--- config.mk ---
export PLATFORM = ihp-sg13g2
export DESIGN_NAME = adder_accumulator
export DESIGN_NICKNAME = d
export VERILOG_FILES = /design/src/rtl/adder_pkg.sv /design/src/rtl/adder_acc_ctrl.sv /design/src/rtl/adder_accumulator.sv
export SDC_FILE = /design/constraint.sdc
export NUM_CORES = 1
export LEC_CHECK = 0
export BUFFER_PORTS_ARGS = -buffer_cell sg13g2_buf_2
export CAP_MARGIN = 10
export CORE_MARGIN = 20
export CORE_UTILIZATION = 42
export CTS_CLUSTER_DIAMETER = 50
export DETAILED_ROUTE_END_ITERATION = 16
export PLACE_DENSITY = 0.62
export SETUP_SLACK_MARGIN = 0.5
export SLEW_MARGIN = 20
export SYNTH_ARGS = -nofsm -noshare
export SYNTH_HDL_FRONTEND = slang
export SYNTH_SLANG_ARGS = --single-unit
--- constraint.sdc ---
create_clock -name clk -period 3.7 [get_ports clk]
set_input_delay 0.74 -clock clk [delete_from_list [all_inputs] [get_ports clk]]
set_output_delay 0.74 -clock clk [all_outputs]
set_load 0.005 [all_outputs]
--- src/rtl/adder_pkg.sv ---
// Shared definitions for the byte adder and its accumulator stage.
// The accumulator FSM states and the operand widths live here so that the
// adder and the accumulator agree on them.
package adder_pkg;

    localparam int BYTE_W    = 8;
    localparam int OPERAND_W = 9;

    typedef enum logic [1:0] {
        ST_IDLE  = 2'd0,
        ST_ACCUM = 2'd1,
        ST_HOLD  = 2'd2
    } state_t;

endpackage

--- src/rtl/adder_acc_ctrl.sv ---
// Burst controller for adder_accumulator: three-state FSM (IDLE/ACCUM/HOLD)
// plus the beat counter. It produces the handshake signals and the clear /
// load strobes that steer the datapath in the top module.
module adder_acc_ctrl
    import adder_pkg::*;
#(
    parameter int N_OPERANDS = 4
) (
    input  logic clk,
    input  logic rst,
    input  logic start,
    input  logic in_valid,
    input  logic out_ready,
    output logic in_ready,
    output logic out_valid,
    output logic busy,
    output logic clear,
    output logic load_en,
    output logic last_beat
);

    localparam int CNT_W = $clog2(N_OPERANDS + 1);
    localparam logic [CNT_W-1:0] LAST_IDX = CNT_W'(N_OPERANDS - 1);

    state_t           state_reg;
    state_t           state_next;
    logic [CNT_W-1:0] count_reg;

    // State register; reset abandons any burst in progress.
    always_ff @(posedge clk or posedge rst) begin
        if (rst) begin
            state_reg <= ST_IDLE;
        end else begin
            state_reg <= state_next;
        end
    end

    // Beat counter: restarts with every new burst, counts accepted beats.
    // It stops at N_OPERANDS because the FSM leaves ACCUM on the last beat.
    always_ff @(posedge clk or posedge rst) begin
        if (rst) begin
            count_reg <= '0;
        end else if (clear) begin
            count_reg <= '0;
        end else if (load_en) begin
            count_reg <= count_reg + CNT_W'(1);
        end
    end

    // Next-state and strobe decode.
    always_comb begin
        state_next = state_reg;
        in_ready   = 1'b0;
        out_valid  = 1'b0;
        clear      = 1'b0;
        load_en    = 1'b0;
        last_beat  = 1'b0;
        case (state_reg)
            ST_IDLE: begin
                if (start) begin
                    clear      = 1'b1;
                    state_next = ST_ACCUM;
                end
            end
            ST_ACCUM: begin
                in_ready = 1'b1;
                if (in_valid) begin
                    load_en = 1'b1;
                    if (count_reg == LAST_IDX) begin
                        last_beat  = 1'b1;
                        state_next = ST_HOLD;
                    end
                end
            end
            ST_HOLD: begin
                out_valid = 1'b1;
                if (out_ready) begin
                    // A start on the handshake cycle chains straight into
                    // the next burst without an idle cycle.
                    if (start) begin
                        clear      = 1'b1;
                        state_next = ST_ACCUM;
                    end else begin
                        state_next = ST_IDLE;
                    end
                end
            end
            default: begin
                state_next = ST_IDLE;
            end
        endcase
    end

    assign busy = (state_reg != ST_IDLE);

endmodule

--- src/rtl/adder_accumulator.sv ---
// Accumulates bursts of N_OPERANDS 9-bit adder results ({carry, sum}) into
// an ACC_WIDTH running total and presents it through a valid/ready output.
// Optional feature macro: ADDER_ACC_SATURATE_EN -- when defined the total
// saturates at all-ones on overflow instead of wrapping.
module adder_accumulator
    import adder_pkg::*;
#(
    parameter int ACC_WIDTH  = 16,
    parameter int N_OPERANDS = 4
) (
    input  logic                 clk,
    input  logic                 rst,
    input  logic                 start,
    input  logic                 in_valid,
    output logic                 in_ready,
    input  logic [BYTE_W-1:0]    in_sum,
    input  logic                 in_carry,
    output logic                 out_valid,
    input  logic                 out_ready,
    output logic [ACC_WIDTH-1:0] out_total,
    output logic                 out_overflow,
    output logic                 busy
);

    logic                 clear;
    logic                 load_en;
    logic                 last_beat;
    logic [ACC_WIDTH:0]   operand;
    logic [ACC_WIDTH:0]   sum_wide;
    logic [ACC_WIDTH-1:0] acc_reg;
    logic [ACC_WIDTH-1:0] acc_next;
    logic                 ovf_reg;
    logic                 ovf_next;
    logic [ACC_WIDTH-1:0] total_reg;
    logic                 total_ovf_reg;

    adder_acc_ctrl #(
        .N_OPERANDS (N_OPERANDS)
    ) u_ctrl (
        .clk       (clk),
        .rst       (rst),
        .start     (start),
        .in_valid  (in_valid),
        .out_ready (out_ready),
        .in_ready  (in_ready),
        .out_valid (out_valid),
        .busy      (busy),
        .clear     (clear),
        .load_en   (load_en),
        .last_beat (last_beat)
    );

    // The carry is bit 8 of the operand; the sum is one bit wider than the
    // accumulator so its top bit is this beat's overflow.
    assign operand  = {{(ACC_WIDTH + 1 - OPERAND_W){1'b0}}, in_carry, in_sum};
    assign sum_wide = {1'b0, acc_reg} + operand;

    // Next accumulator value: wrap by default, pin at all-ones when saturating.
    always_comb begin
        acc_next = sum_wide[ACC_WIDTH-1:0];
        ovf_next = ovf_reg | sum_wide[ACC_WIDTH];
`ifdef ADDER_ACC_SATURATE_EN
        if (ovf_next) begin
            acc_next = '1;
        end
`endif
    end

    // Running total and sticky overflow, cleared at the start of each burst.
    always_ff @(posedge clk or posedge rst) begin
        if (rst) begin
            acc_reg <= '0;
            ovf_reg <= 1'b0;
        end else if (clear) begin
            acc_reg <= '0;
            ovf_reg <= 1'b0;
        end else if (load_en) begin
            acc_reg <= acc_next;
            ovf_reg <= ovf_next;
        end
    end

    // Output register: captured with the last beat so it is visible the same
    // edge HOLD is entered, and zeroed once the total has been taken.
    always_ff @(posedge clk or posedge rst) begin
        if (rst) begin
            total_reg     <= '0;
            total_ovf_reg <= 1'b0;
        end else if (last_beat) begin
            total_reg     <= acc_next;
            total_ovf_reg <= ovf_next;
        end else if (out_valid && out_ready) begin
            total_reg     <= '0;
            total_ovf_reg <= 1'b0;
        end
    end

    assign out_total    = total_reg;
    assign out_overflow = total_ovf_reg;

endmodule

; ---- Yosys cells after proc, flatten, opt, wreduce, memory -nomap -nowiden
; Cells that the tools add are included.
; W data, S select, Z words.
[word_totals]
inputBits = 14
ff_bits = 39
[classes]
n_reduce_logical = 6
n_mux = 26
n_eq_ne = 7
n_bitwise = 1
addsub = 2
[ops]
columns = op, n
row1 = $mux W16, 4
row2 = $add A16 B9 Y17, 1
row3 = $mux W1, 14
row4 = $mux W2, 4
row5 = $mux W3, 2
row6 = $ne A2 B2 Y1 const B, 3
row7 = $pmux W2 S3, 1
row8 = $reduce_bool A2 Y1, 3
row9 = $reduce_and A4 Y1, 1
row10 = $add A3 B1 Y3 const B, 1
row11 = $eq A3 B2 Y1 const B, 1
row12 = $eq A2 B1 Y1 const B, 1
row13 = $eq A2 B2 Y1 const B, 1
row14 = $logic_not A2 Y1, 1
row15 = $ne A2 B1 Y1 const B, 1
row16 = $pmux W1 S2, 1
row17 = $logic_and A1 B1 Y1, 1
row18 = $or A1 B1 Y1, 1

; ---- Depth between registers and ports, before layout
; Gate-level depths: netlist of the first run.
[logic_depth]
ltp_word = 5
ltp_mapped = 9

; ---- Modules after synthesis
; A second synthesis of the first run with hierarchy kept.
[hier_totals]
hier_cells = 314
area_unflattened_um2 = 4669.8
[modules_own_cells]
columns = module, n_inst, cells_per_inst, area_per_inst_um2
row1 = adder_accumulator, 1, 284, 4178.1
row2 = adder_acc_ctrl, 1, 30, 491.7

; ---- Worst setup path after synthesis of the first run
; OpenSTA, ideal clock, no wires.
[synth_path]
path_type = input-to-reg
start = input port in_sum[1]
end = register total_reg[15] (netlist: out_total[15])
cell_stages = 8
path_buffers = 1
slack_ps = 1902
setup_time_ps = 126
arrival_ps = 1673
cell_sequence = a22oi_1 -> nand4_1 -> and2_2 -> a221oi_1 -> buf_2 -> or3_2 -> xor2_1 -> o21ai_1
[synth_between]
elab_chain_cells = 2
[synth_rtl]
columns = item, line
row1 = "start, declared", adder_accumulator.sv:16  ; input logic [BYTE_W-1:0] in_sum,
row2 = $add A16 B9 Y17, adder_accumulator.sv:56  ; assign sum_wide = {1'b0, acc_reg} + operand;
row3 = $mux W16, adder_accumulator.sv:89  ; end else if (last_beat) begin
row4 = "end signal, assigned", adder_accumulator.sv:90  ; total_reg <= acc_next;
row5 = "end, declared", adder_accumulator.sv:34  ; logic [ACC_WIDTH-1:0] total_reg;
; Every way passes these cells.
; A chain may end at the register's enable or synchronous reset.

; ---- Worst setup path after layout of the first run
; Ends and elaborated chain as after synthesis.

==> results of run 1 <==
## worst reg2reg max path, stage delays in order (launching register included)
cell	delay, ns
dfrbpq_1	0.24
a22oi_1	0.11
nand4_1	0.22
and2_2	0.17
a221oi_1	0.40
or3_2	0.27
xor2_1	0.11
o21ai_1	0.06
## layer usage
metal / GRT usage, % / part of all wire (%) / vias to the layer above
Metal4: 0 / 0.54 / 0
Metal1: - / - / 1070
Metal5: 0 / 0 / -
Metal2: 13.3 / 52 / 890
Metal3: 9.31 / 47 / 17
## final timing paths
path | cells past startpoint | start | slack [ns] | end
max | 8 | in_sum[1] | 1.68 | out_total[15]$_DFFE_PP0P_
min in group asynchronous | 2 | rst | 0.84 | out_total[1]$_DFFE_PP0P_
min | 2 | out_total[1]$_DFFE_PP0P_ | 0.28 | out_total[1]$_DFFE_PP0P_
max in group asynchronous | 4 | rst | 2.30 | out_total[11]$_DFFE_PP0P_
min reg2reg | 2 | out_total[1]$_DFFE_PP0P_ | 0.28 | out_total[1]$_DFFE_PP0P_
max reg2reg | 7 | acc_reg[3]$_DFFE_PP0P_ | 2.00 | out_total[15]$_DFFE_PP0P_
## metrics by stage
step / hold WS, ns / util, % / instance area, µm² / setup slack [ns] / total power, µW
2_1_floorplan: 0.263 / - / 4130 / 1.90 / 1170
3_3_place_gp: 0.270 / 47.9 / 4480 / 1.46 / 1310
3_5_place_dp: 0.275 / 47.9 / 4480 / 1.42 / 1320
4_1_cts: 0.286 / 49.4 / 4610 / 1.66 / 1510
5_1_grt: 0.295 / 49.4 / 4610 / 1.54 / 1600
6_report: 0.283 / 49.4 / 4610 / 1.68 / 1500
## power groups by stage
stage	combinational [µW]	sequential, µW	clock, µW
after global routing	533	854	209
after global placement	468	846	0
after detailed placement	475	848	0
after floorplan	336	834	0
final	469	840	188
after CTS	476	842	192
## layout make-up
type	instances	area (µm²)	area share, %
multi-input combinational	218	2110	45.8
sequential	39	1910	41.4
timing repair buffer	50	423	9.17
clock buffer	9	131	2.83
inverter	6	32.7	0.708
clock inverter	1	5.44	0.118
## logic make-up (layout without fill, tap and decap cells)
group,count (synthesis),after routing,synth area share [%]
simple gates,121,121,24.5
compound gates,72,72,17.6
flops,39,39,46.3
xor+xnor,23,23,8.09
buf+inv,15,66,2.64
mux,2,2,0.879
## cell usage in the layout (no fill, tap or decap), drive strengths merged
cell     n
nor2b    7
a21o    13
or3      2
o21ai   37
a221oi   2
nand3    6
nand2   45
inv      7
mux2     2
dfrbpq  39
a21oi   11
nand3b   1
buf     59
nor2    15
a22oi    9
nand2b   9
nor4     2
or2      5
nand4    1
nor3    18
xor2     9
xnor2   14
and2    10
==> results by group, run 1 <==
Synthesis
  – Synthesized area per cell: 15.2 µm²
  – Synth Flop Type: dfrbpq_1
  – Post-synth net total: 286
  – Yosys reg bits: 39
  – Share of the synthesized area in the top cell type: 46.3%
  – Cells after Synth: 272
  – Post-synth top area cell: dfrbpq_1
  – Most frequent cell after synthesis: nand2_1
  – Syn Std Cell Area: 4130 µm²
  – Synth top cells by count: 45 x nand2_1, 39 x dfrbpq_1, 37 x o21ai_1
  – Yosys cell types: 28
  – Seq/Total Area, Yosys: 46.3%
  – Ys Warns: 1
  – Synth area leaders: dfrbpq_1 46%, o21ai_1 8.1%, nand2_1 7.9%

Power and ir drop
  – P_sw: 430 µW
  – Max IR drop VDD: 2.21 mV
  – Comb power frac: 31.3%
  – PwrDens: 324 nW/µm²
  – Flop pwr share: 56.1%
  – Clk pwr share: 12.5%
  – Switching share of power: 28.7%
  – Int Pwr: 1070 µW
  – P_leak: 0.312 µW

Critical path
  – CP top delay family: simple AND/OR/NAND/NOR gates
  – CP endpoint kind: register
  – Max incr delay on CP: 0.40 ns
  – CP Cell Sequence: buf_2 > a22oi_1 > nand4_1 > and2_2 > a221oi_1 > or3_2 > xor2_1 > o21ai_1
  – Critical Path Fanout Max: 7
  – WP data required: 3.81 ns
  – Crit path kind: in -> reg
  – CP Data Arrival Time: 2.13 ns
  – CP bufs+invs: 1
  – Startpoint types: input port
  – Slowest CP cell: a221oi_1

Die
  – Die H: 139 µm
  – I/O pin total: 34
  – Chip width: 139 µm
  – Total die area: 19400 µm²
  – # Taps: 0
  – Starting Density: 44.2%
  – Site row count: 25
  – Core Region: 9340 µm²

Drt
  – Metal2 WL: 3850 µm
  – First drt pass iteration count: 4
  – DRT Wirelength: 7390 µm
  – Vias: 1977
  – DR vias/cell: 6.12
  – Routed Antenna Nets: 0
  – Metal4 Wirelength: 40 µm
  – # DRC: 0
  – WL Metal3: 3500 µm
  – Initial drt markers: 139
  – Per-cell routed wire length: 22.9 µm

STA
  – Slew HR: 82.0%
  – Worst-Margin Slew: 0.453 ns
  – Hold Fails Final Rpt: 0
  – Tmin final: 2.02 ns
  – Clk_skew: 0.00618 ns
  – Final worst path period share: 54.7%
  – Setup TNS: 0 ns
  – Max-fanout violation count: 0
  – # setup viols final: 0
  – RSZ-0062 raised after global routing: false
  – Pins over their slew limit: 0
  – Fmax: 494 MHz

Placement
  – Count of placed standard cells including taps: 313
  – Post-DP HPWL: 5710 µm
  – RD Place Congestion: 0.491
  – PortBufs: 33

Finish
  – Non-filler cells, final: 323
  – ANT cells: 0
  – Area grow syn2layout: 11.7%
  – Share of cells above drive strength 1: 13.9%
  – Fill count: 568
  – Net count of the finished layout: 338

Hold path
  – Hold Path Class: reg -> reg

GRT
  – First-pass GRT wire length: 12100 µm
  – Total GRT Usage: 5.54%
  – Largest net degree at the start of global routing: 9
  – Number of antenna violations at the first check in global routing: 0
  – Total gr overflow: 0
  – Number of global-route vias before repair: 2047

Clock network
  – Root buf cell: buf_4
  – H-tree levels: 3
  – Clock Pin Slew Worst Setup and Hold Paths: 0.04 ns
  – CTS Buffer Depth: 2
  – # hold bufs at CTS: 0
  – Num CTS Buffers: 9
  – TritonCTS clock tree: done
  – Setup Buffers After CTS: 0
  – Clk Latency, worst-skew pair: 0.23 ns
  – Clock sink total: 39
  – Cells resized by post-CTS repair: 0

Run
  – Max-cap viol count: 0

Status
  – Outcome: complete, no violations
(Power assumes the default switching activity.)
==> run 2: changes to the inputs <==
==> constraint.sdc (replaced) <==
create_clock -name clk -period 1.9 [get_ports clk]
set_input_delay 0.38 -clock clk [delete_from_list [all_inputs] [get_ports clk]]
set_output_delay 0.38 -clock clk [all_outputs]
set_load 0.005 [all_outputs]
==> run 2 against run 1 <==
Effect of this change: sequential cell count did not move; largest cell class unchanged; sequential power up 95%; sequential share of layout area down 1.9 points; worst hold slack worse by 0.0018 ns; via count is 3.1% higher; highest routed layer unchanged.
==> results by group, run 2 (synthesis results as in run 1) <==
Drt
  – WL Metal3: 3650 µm (was 3500 µm)
  – DR vias/cell: 5.98 (was 6.12)
  – Metal4 Wirelength: 107 µm (was 40 µm)
  – Routed Antenna Nets: 0 (unchanged)
  – Vias: 2038 (was 1977)
  – # DRC: 0 (unchanged)
  – Initial drt markers: 86 (was 139)
  – Per-cell routed wire length: 22.8 µm (was 22.9 µm)
  – DRT Wirelength: 7780 µm (was 7390 µm)
  – Metal2 WL: 4020 µm (was 3850 µm)
  – First drt pass iteration count: 4 (unchanged)

GRT
  – First-pass GRT wire length: 12300 µm (was 12100 µm)
  – Total gr overflow: 0 (unchanged)
  – Number of global-route vias before repair: 2068 (was 2047)
  – Largest net degree at the start of global routing: 9 (unchanged)
  – Total GRT Usage: 5.58% (was 5.54%)
  – Number of antenna violations at the first check in global routing: 0 (unchanged)

STA
  – Tmin final: 1.35 ns
  – Final worst path period share: 71.1%
  – Max-fanout violation count: 0 (unchanged)
  – Hold slack: 0.281 ns (was 0.283 ns)
  – Hold Fails Final Rpt: 0 (unchanged)
  – RSZ-0062 raised after global routing: true (was false)
  – Fmax: 740 MHz
  – Slew HR: 87.3% (was 82.0%)
  – # setup viols final: 0 (unchanged)
  – Pins over their slew limit: 0 (unchanged)
  – Worst-Margin Slew: 0.318 ns (was 0.453 ns)
  – Setup TNS: 0 ns (unchanged)
  – Clk_skew: 0.0103 ns (was 0.00618 ns)

Power and ir drop
  – Max IR drop VDD: 5.77 mV (was 2.21 mV)
  – PwrDens: 627 nW/µm² (was 324 nW/µm²)
  – P_leak: 0.303 µW (was 0.312 µW)

Clock network
  – TritonCTS clock tree: done (unchanged)
  – H-tree levels: 3 (unchanged)
  – # hold bufs at CTS: 0 (unchanged)
  – Root buf cell: buf_4 (unchanged)
  – Clk Latency, worst-skew pair: 0.23 ns (about the same)
  – Clock Pin Slew Worst Setup and Hold Paths: 0.04 ns (about the same)
  – CTS Buffer Depth: 2 (unchanged)
  – Clock sink total: 39 (unchanged)
  – Num CTS Buffers: 9 (unchanged)

Finish
  – Area of the multi-input gates: 2180 µm² (was 2110 µm²)
  – Sequential cell area: 1920 µm² (was 1910 µm²)
  – Commonest cells after routing, fill and taps aside: 45 x nand2_1, 37 x o21ai_1, 35 x dfrbpq_1, 35 x buf_2, 31 x buf_1 (was 45 x nand2_1, 39 x dfrbpq_1, 37 x o21ai_1, 33 x buf_2, 18 x nor3_1)
  – Commonest non-fill, non-tap cell in the layout: nand2_1 (unchanged)
  – Fill count: 551 (was 568)
  – Share of cells above drive strength 1: 18.5% (was 13.9%)
  – Non-filler cells, final: 341 (was 323)
  – Net count of the finished layout: 356 (was 338)
  – ANT cells: 0 (unchanged)
  – Final Util: 51.9% (was 49.4%)
  – Area grow syn2layout: 17.4% (was 11.7%)
  – Finished Cell Area: 4850 µm² (was 4610 µm²)

Placement
  – PortBufs: 33 (unchanged)
  – Count of placed standard cells including taps: 318 (was 313)
  – Placed cell areas: 4530 µm² (was 4480 µm²)
  – Post-DP HPWL: 5870 µm (was 5710 µm)
  – RD Place Congestion: 0.486 (was 0.491)

Critical path
  – Slowest CP cell: a221oi_1 (unchanged)
  – Startpoint types: input port (unchanged)
  – CP bufs+invs: 2 (was 1)
  – Crit path kind: in -> reg (unchanged)
  – Max incr delay on CP: 0.17 ns (was 0.40 ns)
  – WP data required: 2.00 ns (was 3.81 ns)
  – CP endpoint kind: register (unchanged)
  – CP Data Arrival Time: 1.45 ns (was 2.13 ns)
  – Critical Path Fanout Max: 7 (unchanged)
  – CP top delay family: simple AND/OR/NAND/NOR gates (unchanged)
  – CP Cell Sequence: buf_2 > a22oi_1 > nand4_1 > and2_2 > a221oi_1 > buf_4 > or3_2 > xor2_1 > o21ai_1 (was buf_2 > a22oi_1 > nand4_1 > and2_2 > a221oi_1 > or3_2 > xor2_1 > o21ai_1)

Die
  – I/O pin total: 34 (unchanged)
  – Die H: 139 µm (unchanged)
  – Site row count: 25 (unchanged)
  – # Taps: 0 (unchanged)
  – Total die area: 19400 µm² (unchanged)
  – Chip width: 139 µm (unchanged)
  – Starting Density: 44.2% (unchanged)
  – Core Region: 9340 µm² (unchanged)

Hold path
  – Hold Path Class: reg -> reg (unchanged)

Status
  – Outcome: complete, no violations (unchanged)

Run
  – Max-cap viol count: 0 (unchanged)
[run 2: changes by cell type in the layout (fill, tap and decap cells not counted), sizes merged]
cell,delta
buf,+18
[run 2: final timing paths]
| path | depth (start not counted) | slack [ns] | start | to |
|---|---|---|---|---|
| max | 9 | 0.55 | in_sum[3] | out_total[15]$_DFFE_PP0P_ |
| min in group asynchronous | 3 | 0.58 | rst | acc_reg[10]$_DFFE_PP0P_ |
| max in group asynchronous | 4 | 1.02 | rst | acc_reg[7]$_DFFE_PP0P_ |
| min | 2 | 0.28 | out_total[7]$_DFFE_PP0P_ | out_total[7]$_DFFE_PP0P_ |
| max reg2reg | 8 | 0.56 | acc_reg[1]$_DFFE_PP0P_ | out_total[15]$_DFFE_PP0P_ |
| min reg2reg | 2 | 0.28 | out_total[7]$_DFFE_PP0P_ | out_total[7]$_DFFE_PP0P_ |
[run 2: metrics by stage]
step | total power [µW] | worst slack, ns
floorplan | 2280 | 0.490
global placement | 2600 | 0.217
detailed placement | 2610 | 0.182
CTS | 2990 | 0.518
global route | 3230 | 0.446
finish | 3040 | 0.548
[run 2: area by class of cell]
cell class                 instances  area share (%)
clock buffer                       9            2.70
sequential                        39            39.6
multi-input combinational        218            45.0
clock inverter                     1           0.112
inverter                           6           0.674
timing repair buffer              68            12.0
[run 2: tightest hold or removal path, delay by kind of cell (launching register included)]
family           cells  cell delay [ns]
AND/OR/NAND/NOR      1             0.03
AO/OA/AOI/OAI        1             0.04
flip-flops           1             0.18
[run 2: per-layer routing]
layer	GRT usage, %	share of wire (%)
Metal5	0	0
Metal4	0	1.4
Metal3	9.57	47
Metal2	13.2	52
[run 2: repair_timing]
item / CTS / global route
pin swaps: 0 / 10
setup endpoints to repair: 15 / 19
setup buffers: 1 / 12
gates resized for setup: 3 / 14
[run 2: power breakdown]
part | internal [µW] | switching (µW) | total [µW]
clock network | 175 | 190 | 365
registers | 1490 | 150 | 1640
logic | 478 | 555 | 1030
